File: src/rtl/modulo_cursor_coluna.sv
// ---------------------------------------------------------------------------
// modulo_cursor_coluna
//   Upstream stage of the column-coordinate encoder. Conditions the raw,
//   active-low board push-buttons (2-FF synchroniser + debouncer each),
//   detects press edges and moves a wrap-around cursor column index that
//   feeds the encoder directly. A confirm press emits a one-cycle strobe;
//   lock freezes the cursor while the game FSM is busy.
//
// Optional feature macro: AUTO_REPEAT_EN
//   defined   : a held left/right button steps again every REPEAT_CYCLES
//   undefined : exactly one step per press, no repeat logic
//
// Parameters
//   N_COLS           selectable columns (2..8), mdc in 0..N_COLS-1
//   DEBOUNCE_CYCLES  consecutive stable samples to accept a level (>=2)
//   REPEAT_CYCLES    auto-repeat period (AUTO_REPEAT_EN builds only)
//
// Ports
//   clk          system clock
//   rst_n        asynchronous reset, active-low (synchronous release)
//   btn_left_n   raw left button, active-low, asynchronous
//   btn_right_n  raw right button, active-low, asynchronous
//   btn_ok_n     raw confirm button, active-low, asynchronous
//   lock         1 = discard all button events
//   mdc          current cursor column (binary)
//   col_sel      one-hot of mdc
//   col_valid    one-cycle confirm strobe, mdc holds the chosen column
// ---------------------------------------------------------------------------
module modulo_cursor_coluna #(
   parameter int N_COLS          = 5,
   parameter int DEBOUNCE_CYCLES = 50000,
   parameter int REPEAT_CYCLES   = 12500000
) (
   input  logic       clk,
   input  logic       rst_n,
   input  logic       btn_left_n,
   input  logic       btn_right_n,
   input  logic       btn_ok_n,
   input  logic       lock,
   output logic [2:0] mdc,
   output logic [7:0] col_sel,
   output logic       col_valid
);

   localparam int          CW   = $clog2(DEBOUNCE_CYCLES);
   localparam logic [2:0]  LAST = 3'(N_COLS - 1);

   // Button lanes: 0 = left, 1 = right, 2 = ok
   localparam int BL = 0;
   localparam int BR = 1;
   localparam int BK = 2;

   logic [2:0] w_raw;
   logic [2:0] r_sync1;
   logic [2:0] r_sync2;
   logic [1:0] r_live;
   logic [2:0] r_arm;
   logic [2:0] w_deb;
   logic [2:0] r_deb_q;
   logic [2:0] w_press;
   logic [1:0] w_rep;

   logic [2:0] r_mdc;
   logic [7:0] r_col_sel;
   logic       r_valid;
   logic [2:0] w_mdc_nxt;
   logic       w_valid_nxt;
   logic       w_ok;
   logic       w_step_l;
   logic       w_step_r;

   assign w_raw = {btn_ok_n, btn_right_n, btn_left_n};

   // Synchroniser. r_live marks when r_sync2 carries a real sample rather
   // than its reset value. A lane is armed only after it has been seen
   // released, so a button held across reset release cannot produce a press.
   always_ff @(posedge clk or negedge rst_n) begin
      if (!rst_n) begin
         r_sync1 <= '1;
         r_sync2 <= '1;
         r_live  <= '0;
         r_arm   <= '0;
         r_deb_q <= '1;
      end else begin
         r_sync1 <= w_raw;
         r_sync2 <= r_sync1;
         r_live  <= {r_live[0], 1'b1};
         r_arm   <= r_arm | ({3{r_live[1]}} & r_sync2);
         r_deb_q <= w_deb;
      end
   end

   for (genvar g = 0; g < 3; g++) begin : g_deb
      logic [CW-1:0] r_cnt;
      logic          r_lvl;

      always_ff @(posedge clk or negedge rst_n) begin
         if (!rst_n) begin
            r_cnt <= '0;
            r_lvl <= 1'b1;
         end else if (r_sync2[g] == r_lvl) begin
            r_cnt <= '0;
         end else if (r_cnt == CW'(DEBOUNCE_CYCLES - 1)) begin
            r_lvl <= r_sync2[g];
            r_cnt <= '0;
         end else begin
            r_cnt <= r_cnt + 1'b1;
         end
      end

      assign w_deb[g] = r_lvl;
   end

   // Press edge: debounced level fell on the previous edge.
   assign w_press = r_deb_q & ~w_deb & r_arm;

`ifdef AUTO_REPEAT_EN
   localparam int RW = (REPEAT_CYCLES > 2) ? $clog2(REPEAT_CYCLES) : 1;

   logic [1:0] w_held;

   // A direction only repeats while it alone is held and the cursor is free.
   assign w_held[BL] = ~w_deb[BL] & w_deb[BR] & r_arm[BL] & ~lock;
   assign w_held[BR] = ~w_deb[BR] & w_deb[BL] & r_arm[BR] & ~lock;

   for (genvar d = 0; d < 2; d++) begin : g_rep
      logic [RW-1:0] r_tmr;

      always_ff @(posedge clk or negedge rst_n) begin
         if (!rst_n) begin
            r_tmr <= '0;
         end else if (w_press[d] || !w_held[d]) begin
            r_tmr <= '0;
         end else if (r_tmr == RW'(REPEAT_CYCLES - 1)) begin
            r_tmr <= '0;
         end else begin
            r_tmr <= r_tmr + 1'b1;
         end
      end

      assign w_rep[d] = w_held[d] & ~w_press[d] & (r_tmr == RW'(REPEAT_CYCLES - 1));
   end
`else
   // No repeat logic: the expression is constant 0 for every legal period.
   assign w_rep = {2{REPEAT_CYCLES < 0}};
`endif

   // Confirm has priority over any move in the same cycle; opposing moves cancel.
   always_comb begin
      w_ok        = w_press[BK] & ~lock;
      w_step_l    = (w_press[BL] | w_rep[BL]) & ~lock;
      w_step_r    = (w_press[BR] | w_rep[BR]) & ~lock;
      w_mdc_nxt   = r_mdc;
      w_valid_nxt = 1'b0;
      if (w_ok) begin
         w_valid_nxt = 1'b1;
      end else if (w_step_r && !w_step_l) begin
         w_mdc_nxt = (r_mdc == LAST) ? 3'd0 : r_mdc + 3'd1;
      end else if (w_step_l && !w_step_r) begin
         w_mdc_nxt = (r_mdc == 3'd0) ? LAST : r_mdc - 3'd1;
      end
   end

   always_ff @(posedge clk or negedge rst_n) begin
      if (!rst_n) begin
         r_mdc     <= '0;
         r_col_sel <= 8'd1;
         r_valid   <= 1'b0;
      end else begin
         r_mdc     <= w_mdc_nxt;
         r_col_sel <= 8'd1 << w_mdc_nxt;
         r_valid   <= w_valid_nxt;
      end
   end

   assign mdc       = r_mdc;
   assign col_sel   = r_col_sel;
   assign col_valid = r_valid;

endmodule
File: config.mk
export PLATFORM = ihp-sg13g2
export DESIGN_NAME = modulo_cursor_coluna
export DESIGN_NICKNAME = d
export VERILOG_FILES = /design/src/rtl/modulo_cursor_coluna.sv
export SDC_FILE = /design/constraint.sdc
export NUM_CORES = 1
export LEC_CHECK = 0
export BUFFER_PORTS_ARGS = -buffer_cell sg13g2_buf_2
export CAP_MARGIN = 40
export CORE_MARGIN = 17
export CORE_UTILIZATION = 40
export CTS_CLUSTER_DIAMETER = 150
export DETAILED_ROUTE_END_ITERATION = 10
export HOLD_SLACK_MARGIN = 0.06
export SLEW_MARGIN = 10
export SYNTH_ARGS = -nofsm -noshare
export SYNTH_HDL_FRONTEND = slang
export SYNTH_SLANG_ARGS = --single-unit
File: constraint.sdc
create_clock -name clk -period 1.7 [get_ports clk]
set_input_delay 0.085 -clock clk [delete_from_list [all_inputs] [get_ports clk]]
set_output_delay 0.085 -clock clk [all_outputs]
set_load 0.005 [all_outputs]
==> results of run 1 <==
==> cell families after synthesis <==
family	after synthesis	share of synthesized area (%)
compound gates	18	3.080
buf+inv	28	2.695
simple gates	147	20.70
other cells	1	0.1184
flops	77	61.56
xor+xnor	50	11.84
==> worst max-delay path by stage <==
stage / end / slack (ps)
after global routing: col_sel[1]$_DFF_PN0_ / 160
after floorplan: g_deb[1].r_cnt[15]$_DFF_PN0_ / 460
after detailed placement: g_deb[0].r_cnt[15]$_DFF_PN0_ / 340
final: g_deb[0].r_cnt[15]$_DFF_PN0_ / 320
after CTS: g_deb[0].r_cnt[15]$_DFF_PN0_ / 320
after global placement: g_deb[0].r_cnt[15]$_DFF_PN0_ / 380
==> critical path, cell delays in order (launching register included) <==
cell      delay, ps
dfrbpq_1        230
nand4_1         320
nor3_2          210
and4_1          230
nand3_1         110
xnor2_1         110
nor2_1           50
==> repair_timing <==
item	CTS	global route
gates resized for setup	0	0
hold buffers	5	0
hold endpoints to repair	8	0
==> layout make-up <==
cell class | count | share of cell area [%]
tie | 1 | 0.1057
timing repair buffer | 41 | 5.441
multi-input combinational | 215 | 31.77
clock buffer | 17 | 5.705
inverter | 23 | 1.823
sequential | 77 | 54.91
clock inverter | 3 | 0.2377
==> per-layer routing <==
layer | GRT usage, % | vias up | part of all wire [%]
Metal3 | 7.267 | 11 | 45
Metal5 | 0 | - | 0
Metal2 | 11.42 | 944 | 55
Metal4 | 0 | 0 | 0.60
Metal1 | - | 1226 | -
==> Yosys cell counts <==
cell,number
a21oi_2,1
dfrbpq_1,77
a21oi_1,4
tiehi,1
a21o_1,4
and4_1,3
nand3_1,13
or2_1,3
nor2_2,1
nor4_1,8
nor2_1,54
nand2_1,26
and3_1,5
o21ai_1,8
nand4_1,8
nor3_2,2
buf_2,2
nor3_1,12
inv_1,23
xnor2_1,27
and2_1,4
nor2b_1,4
buf_1,3
a221oi_1,1
xor2_1,23
nand2b_1,4
==> through the flow <==
stage / setup WS [ps] / power (uW)
after CTS: 322.6 / 3718
final: 315.9 / 3694
after global placement: 379.2 / 2548
after detailed placement: 337.7 / 2550
after floorplan: 455.9 / 2508
after global routing: 158.0 / 3810
==> where the power goes <==
part           internal, uW  switching, uW  total (uW)
Combinational          26.9           43.5        70.4
Sequential             2450           13.5        2460
Clock                   714            449        1160
==> flip-flops by register name (all words and copies together), names as in the netlist <==
name and cells:
r_deb_q 3, r_live 2, mdc 3, r_sync1 3, g_deb.r_cnt 48, r_sync2 3
col_sel 8, col_valid 1, r_arm 3, g_deb.r_lvl 3
==> results.json, run 1 <==
{
  "outcome": "finished with violations",
  "violations": "max-fanout violations",
  "wl_metal4_um": 44,
  "rsz0062_at_grt": "no",
  "die_h_um": 157.8,
  "multiInputGateArea_mm2": 0.002183,
  "drtPass1Iterations": 4,
  "power_density_mw_per_mm2": 537.8,
  "root_buffer": "buf_4",
  "diodes": 0,
  "wl_per_cell_um": 19.58,
  "synth_cells": 321,
  "track_usage_pct": 4.559,
  "critPathCaptureType": "flop",
  "vdd_drop_max_mv": 5.908,
  "required_ps": 1910,
  "synth_largest_area_cell": "dfrbpq_1",
  "path_class": "flop to flop",
  "fin_nets": 382,
  "drc_errors": 0,
  "crit_arrival_ps": 1590,
  "setup_viol": 0,
  "relSlewSlack_pct": 86.64,
  "nFillCells": 866,
  "port_buffers": 17,
  "first_iter_violations": 79,
  "fin_crit_sh_pct": 81.42,
  "worst_slew_pin_slew_ps": 334.9,
  "final_area_mm2": 0.006869,
  "cts_sinks": 77,
  "synth.area.top_cells": "dfrbpq_1 (62%), nor2_1 (6.4%), xnor2_1 (6.4%), xor2_1 (5.4%), nand2_1 (3.1%)",
  "hold_class": "flop to flop",
  "wl_metal2_um": 4043,
  "min_path_cells": 0,
  "post_dp_cell_area_mm2": 0.006379,
  "drive_above_1_share_pct": 10.08,
  "antenna_left": 0,
  "ys_types": 26,
  "maxSlewViolCount": 0,
  "start_kind": "flop",
  "final_cell_mix": "dfrbpq_1 (77), nor2_1 (54), xnor2_1 (27), inv_1 (26), nand2_1 (26)",
  "fmax_ghz": 0.7225,
  "worst-r2r-setup-slack_ps": 320,
  "dieWidth_um": 157.8,
  "rr_endpoint": "g_deb[0].r_cnt[15]$_DFF_PN0_",
  "wl_metal3_um": 3291,
  "regArea_mm2": 0.003772,
  "grt_pass1_wl_um": 13130,
  "initial_utilization_pct": 41.06,
  "detail_route.wirelength_um": 7380,
  "cts_tree": "built",
  "die_area_mm2": 0.02489,
  "fin_cells": 377,
  "area_delta_synth_final_pct": 12.11,
  "syn_area_mm2": 0.006127,
  "cts_setup_buffers": 0,
  "grt_max_degree": 17,
  "yosysTopAreaCellShare_pct": 61.56,
  "vias": 2181,
  "row_count": 32,
  "cp_max_fo": 6,
  "cts-buffers-inserted": 17,
  "core-area_mm2": 0.01492,
  "globalplace.congestion": 0.4544,
  "critPathLaunch": "g_deb[0].r_cnt[0]$_DFF_PN0_",
  "place_hpwl_um": 5453,
  "clock_latency_ps": 330,
  "r2r-start": "g_deb[0].r_cnt[0]$_DFF_PN0_",
  "yosysSeqAreaShare_pct": 61.56,
  "grt_pass1_vias": 2352,
  "htree_levels": 4,
  "final_core_util_pct": 46.04,
  "yosys_warnings": 1,
  "drv_fanout": 1,
  "avgViaCountPerCell": 5.785,
  "reg2reg_depth": 6,
  "antenna_found_initial": 0,
  "cts.path.max_buffers": 2,
  "skew_ps": 2.822,
  "synth_seq_cells": 77,
  "min-delay-start": "r_live[0]$_DFF_PN0_",
  "whs_ps": 193.6,
  "io_pins": 18,
  "max_cap_viol_count": 0,
  "p_leak_uw": 0.5383,
  "dpl.cell_count": 352,
  "final_common_cell": "dfrbpq_1",
  "tapCellCount": 0,
  "period_needed_ps": 1384,
  "clk_pin_slew_ps": 30,
  "setup_tns_ps": 0,
  "final_hold_viol_count": 0,
  "synth.avg_cell_area_um2": 19.09,
  "grt_overflow": 0,
  "whs_endpoint": "r_live[1]$_DFF_PN0_",
  "synth_nets": 327
}
(Power assumes the default switching activity.)
==> run 2: changes to the inputs <==
--- a/config.mk
+++ b/config.mk
@@ -5,6 +5,7 @@
 export SDC_FILE = /design/constraint.sdc
 export NUM_CORES = 1
 export LEC_CHECK = 0
+export ABC_AREA = 1
 export BUFFER_PORTS_ARGS = -buffer_cell sg13g2_buf_2
 export CAP_MARGIN = 40
 export CORE_MARGIN = 17
==> constraint.sdc (replaced) <==
create_clock -name clk -period 1.1 [get_ports clk]
set_input_delay 0.055 -clock clk [delete_from_list [all_inputs] [get_ports clk]]
set_output_delay 0.055 -clock clk [all_outputs]
set_load 0.005 [all_outputs]
==> run 2 against run 1 <==
Compared with the run above: sequential share of layout area down 6.6 points; synthesized area shrank 2.9%; the run ends with max-fanout violations, negative setup slack unresolved; cell count grew 33%; fmax up 8.5%; critical path type unchanged; critical path depth increased by 4; register-to-register slack lost 490 ps.
==> results.json, run 2 <==
{
  "io_pins": 18,
  "fmax_ghz": 0.7837,
  "synth.avg_cell_area_um2": 17.50,
  "top_register": "g_deb.r_cnt",
  "outcome": "finished with violations",
  "path_class": "flop to flop",
  "die_h_um": 156.0,
  "whs_ps": 190.3,
  "hold_class": "primary input to flop",
  "fin_ws_ps": -176.1,
  "yosysSeqAreaShare_pct": 63.38,
  "p_leak_uw": 0.4418,
  "yosys_warnings": 1,
  "synth.most_common_cell": "dfrbpq_1",
  "place_ws_ps": -128.5,
  "maxSlewViolCount": 0,
  "cts_sinks": 77,
  "port_buffers": 17,
  "root_buffer": "buf_4",
  "start_kind": "flop",
  "period_needed_ps": 1276,
  "required_ps": 1310,
  "drtPass1Iterations": 4,
  "clock_latency_ps": 330,
  "area_delta_synth_final_pct": 31.86,
  "antenna_left": 0,
  "wl_metal3_um": 3818,
  "relSlewSlack_pct": 91.24,
  "rsz0062_at_grt": "yes",
  "drc_errors": 0,
  "globalplace.congestion": 0.4611,
  "setup_viol": 24,
  "cp_slowest_cell": "dfrbpq_2",
  "vdd_drop_max_mv": 14.22,
  "ys.flop_type": "dfrbpq_1",
  "synth_cells": 340,
  "vias": 2633,
  "whs_endpoint": "r_sync1[1]$_DFF_PN1_",
  "syn_area_mm2": 0.005951,
  "cts_tree": "built",
  "synth.area.top_cells": "dfrbpq_1 (63%), nor2_1 (7.8%), nor3_1 (6.7%), inv_1 (4.9%), nand2_1 (3.7%)",
  "grt_max_degree": 17,
  "place_hpwl_um": 6108,
  "min_path_cells": 3,
  "total_power_uw": 5925,
  "wl_per_cell_um": 18.31,
  "violations": "max-fanout violations, negative setup slack",
  "clk_pin_slew_ps": 30,
  "crit_chain": "nand3_1 > nor2b_2 > nand4_1 > nor3_2 > nand3_1 > nor3_2 > inv_2 > nor2b_2 > nor2_2 > nor2_2",
  "synth_nets": 346,
  "worst_slew_pin_slew_ps": 219.5,
  "htree_levels": 4,
  "final_hold_viol_count": 0,
  "power_density_mw_per_mm2": 755.0,
  "critPathCaptureType": "flop",
  "dieWidth_um": 156.0,
  "core-area_mm2": 0.01423,
  "avgViaCountPerCell": 5.245,
  "ys_types": 26,
  "slowest_delay_ps": 190,
  "final_common_cell": "buf_1",
  "synth_largest_area_cell": "dfrbpq_1",
  "worst-r2r-setup-slack_ps": -180,
  "track_usage_pct": 5.485,
  "antenna_found_initial": 0,
  "cts-buffers-inserted": 17,
  "row_count": 31,
  "cts.path.max_buffers": 2,
  "r2r-start": "g_deb[2].r_cnt[0]$_DFF_PN0_",
  "diodes": 0,
  "min-delay-start": "btn_right_n",
  "ys_top_cells_by_count": "dfrbpq_1 (77), nor2_1 (64), inv_1 (54)",
  "wl_metal4_um": 166,
  "drive_above_1_share_pct": 28.88,
  "detail_route.wirelength_um": 9194,
  "cp_max_fo": 4,
  "grt_pass1_wl_um": 15470,
  "max_cap_viol_count": 0,
  "largest_register_ff_count": 48,
  "first_iter_violations": 124,
  "yosysTopAreaCellShare_pct": 63.38,
  "initial_utilization_pct": 41.82,
  "reg2reg_depth": 10,
  "wl_metal2_um": 5209,
  "fin_nets": 497,
  "rr_endpoint": "g_deb[2].r_cnt[15]$_DFF_PN0_",
  "die_area_mm2": 0.02433,
  "grt_overflow": 0,
  "final_cell_mix": "buf_1 (97), dfrbpq_1 (67), nor2_1 (47), inv_1 (44), buf_2 (35)",
  "tapCellCount": 0,
  "synth_seq_cells": 77,
  "grt_pass1_vias": 2748,
  "crit_arrival_ps": 1490,
  "fin_crit_sh_pct": 116.0,
  "drv_fanout": 1,
  "skew_ps": 5.645,
  "setup_tns_ps": -1962
}
run 2: report_power, final:
| part | switching [uW] | total (uW) | internal, uW |
|---|---|---|---|
| clock | 740 | 1950 | 1200 |
| sequential | 12.3 | 3800 | 3790 |
| combinational | 101 | 178 | 77.2 |
| total | 854 | 5920 | 5070 |
run 2: layer usage:
| metal | part of all wire, % | track usage [%] | vias to the layer above |
|---|---|---|---|
| Metal5 | 0 | 0 | - |
| Metal3 | 42 | 8.295 | 35 |
| Metal4 | 1.8 | 0.1312 | 0 |
| Metal1 | - | - | 1474 |
| Metal2 | 57 | 14.19 | 1124 |
run 2: cell families after synthesis:
group                     share of synthesized area, %
and+or+nand+nor                                  26.68
DFF                                              63.38
buffers and inverters                            5.061
AOI/OAI and AO/OA                                2.377
xor gates and xnor gates                         1.463
muxes                                           0.9146
other                                           0.1220
run 2: repair_timing:
| action | CTS | global route |
|---|---|---|
| hold endpoints to repair | 9 | 0 |
| pin swaps | 18 | 29 |
| gates resized for setup | 39 | 43 |
| setup buffers | 42 | 29 |
| hold buffers | 5 | 0 |
| setup endpoints to repair | 23 | 42 |
run 2: worst max path at each step:
stage                                startpoint                      endpoint  cells past startpoint
detailed placement  g_deb[2].r_cnt[1]$_DFF_PN0_  g_deb[2].r_cnt[15]$_DFF_PN0_                     10
global placement    g_deb[2].r_cnt[2]$_DFF_PN0_  g_deb[2].r_cnt[15]$_DFF_PN0_                     10
global route        g_deb[1].r_cnt[0]$_DFF_PN0_  g_deb[1].r_cnt[15]$_DFF_PN0_                      9
CTS                 g_deb[2].r_cnt[2]$_DFF_PN0_  g_deb[2].r_cnt[15]$_DFF_PN0_                     10
floorplan           g_deb[2].r_cnt[1]$_DFF_PN0_  g_deb[2].r_cnt[15]$_DFF_PN0_                     10
finish              g_deb[2].r_cnt[0]$_DFF_PN0_  g_deb[2].r_cnt[15]$_DFF_PN0_                     10
run 2: per-stage QoR:
step | area [um2] | std cells | util [%]
floorplan | 5971 | 340 | -
global placement | 6672 | 424 | 46.88
detailed placement | 6672 | 424 | 46.88
CTS | 7544 | 482 | 53.02
global route | 7847 | 502 | 55.14
finish | 7847 | 502 | 55.14
run 2: worst max-delay path, delay by kind of cell, from the launching register on:
kind | cells | cell delay, ps
buf+inv | 1 | 50
flops | 1 | 190
simple gates | 9 | 920
run 2: cell type report:
cell class                      instances  area, um2
Timing Repair Buffer                  132       1121
Tie cell                                1      7.258
Sequential cell                        77       3790
Fill cell                             783       6383
Clock buffer                           27      464.5
Multi-Input combinational cell        207       2123
Clock inverter                          3      16.33
Inverter                               55      324.8
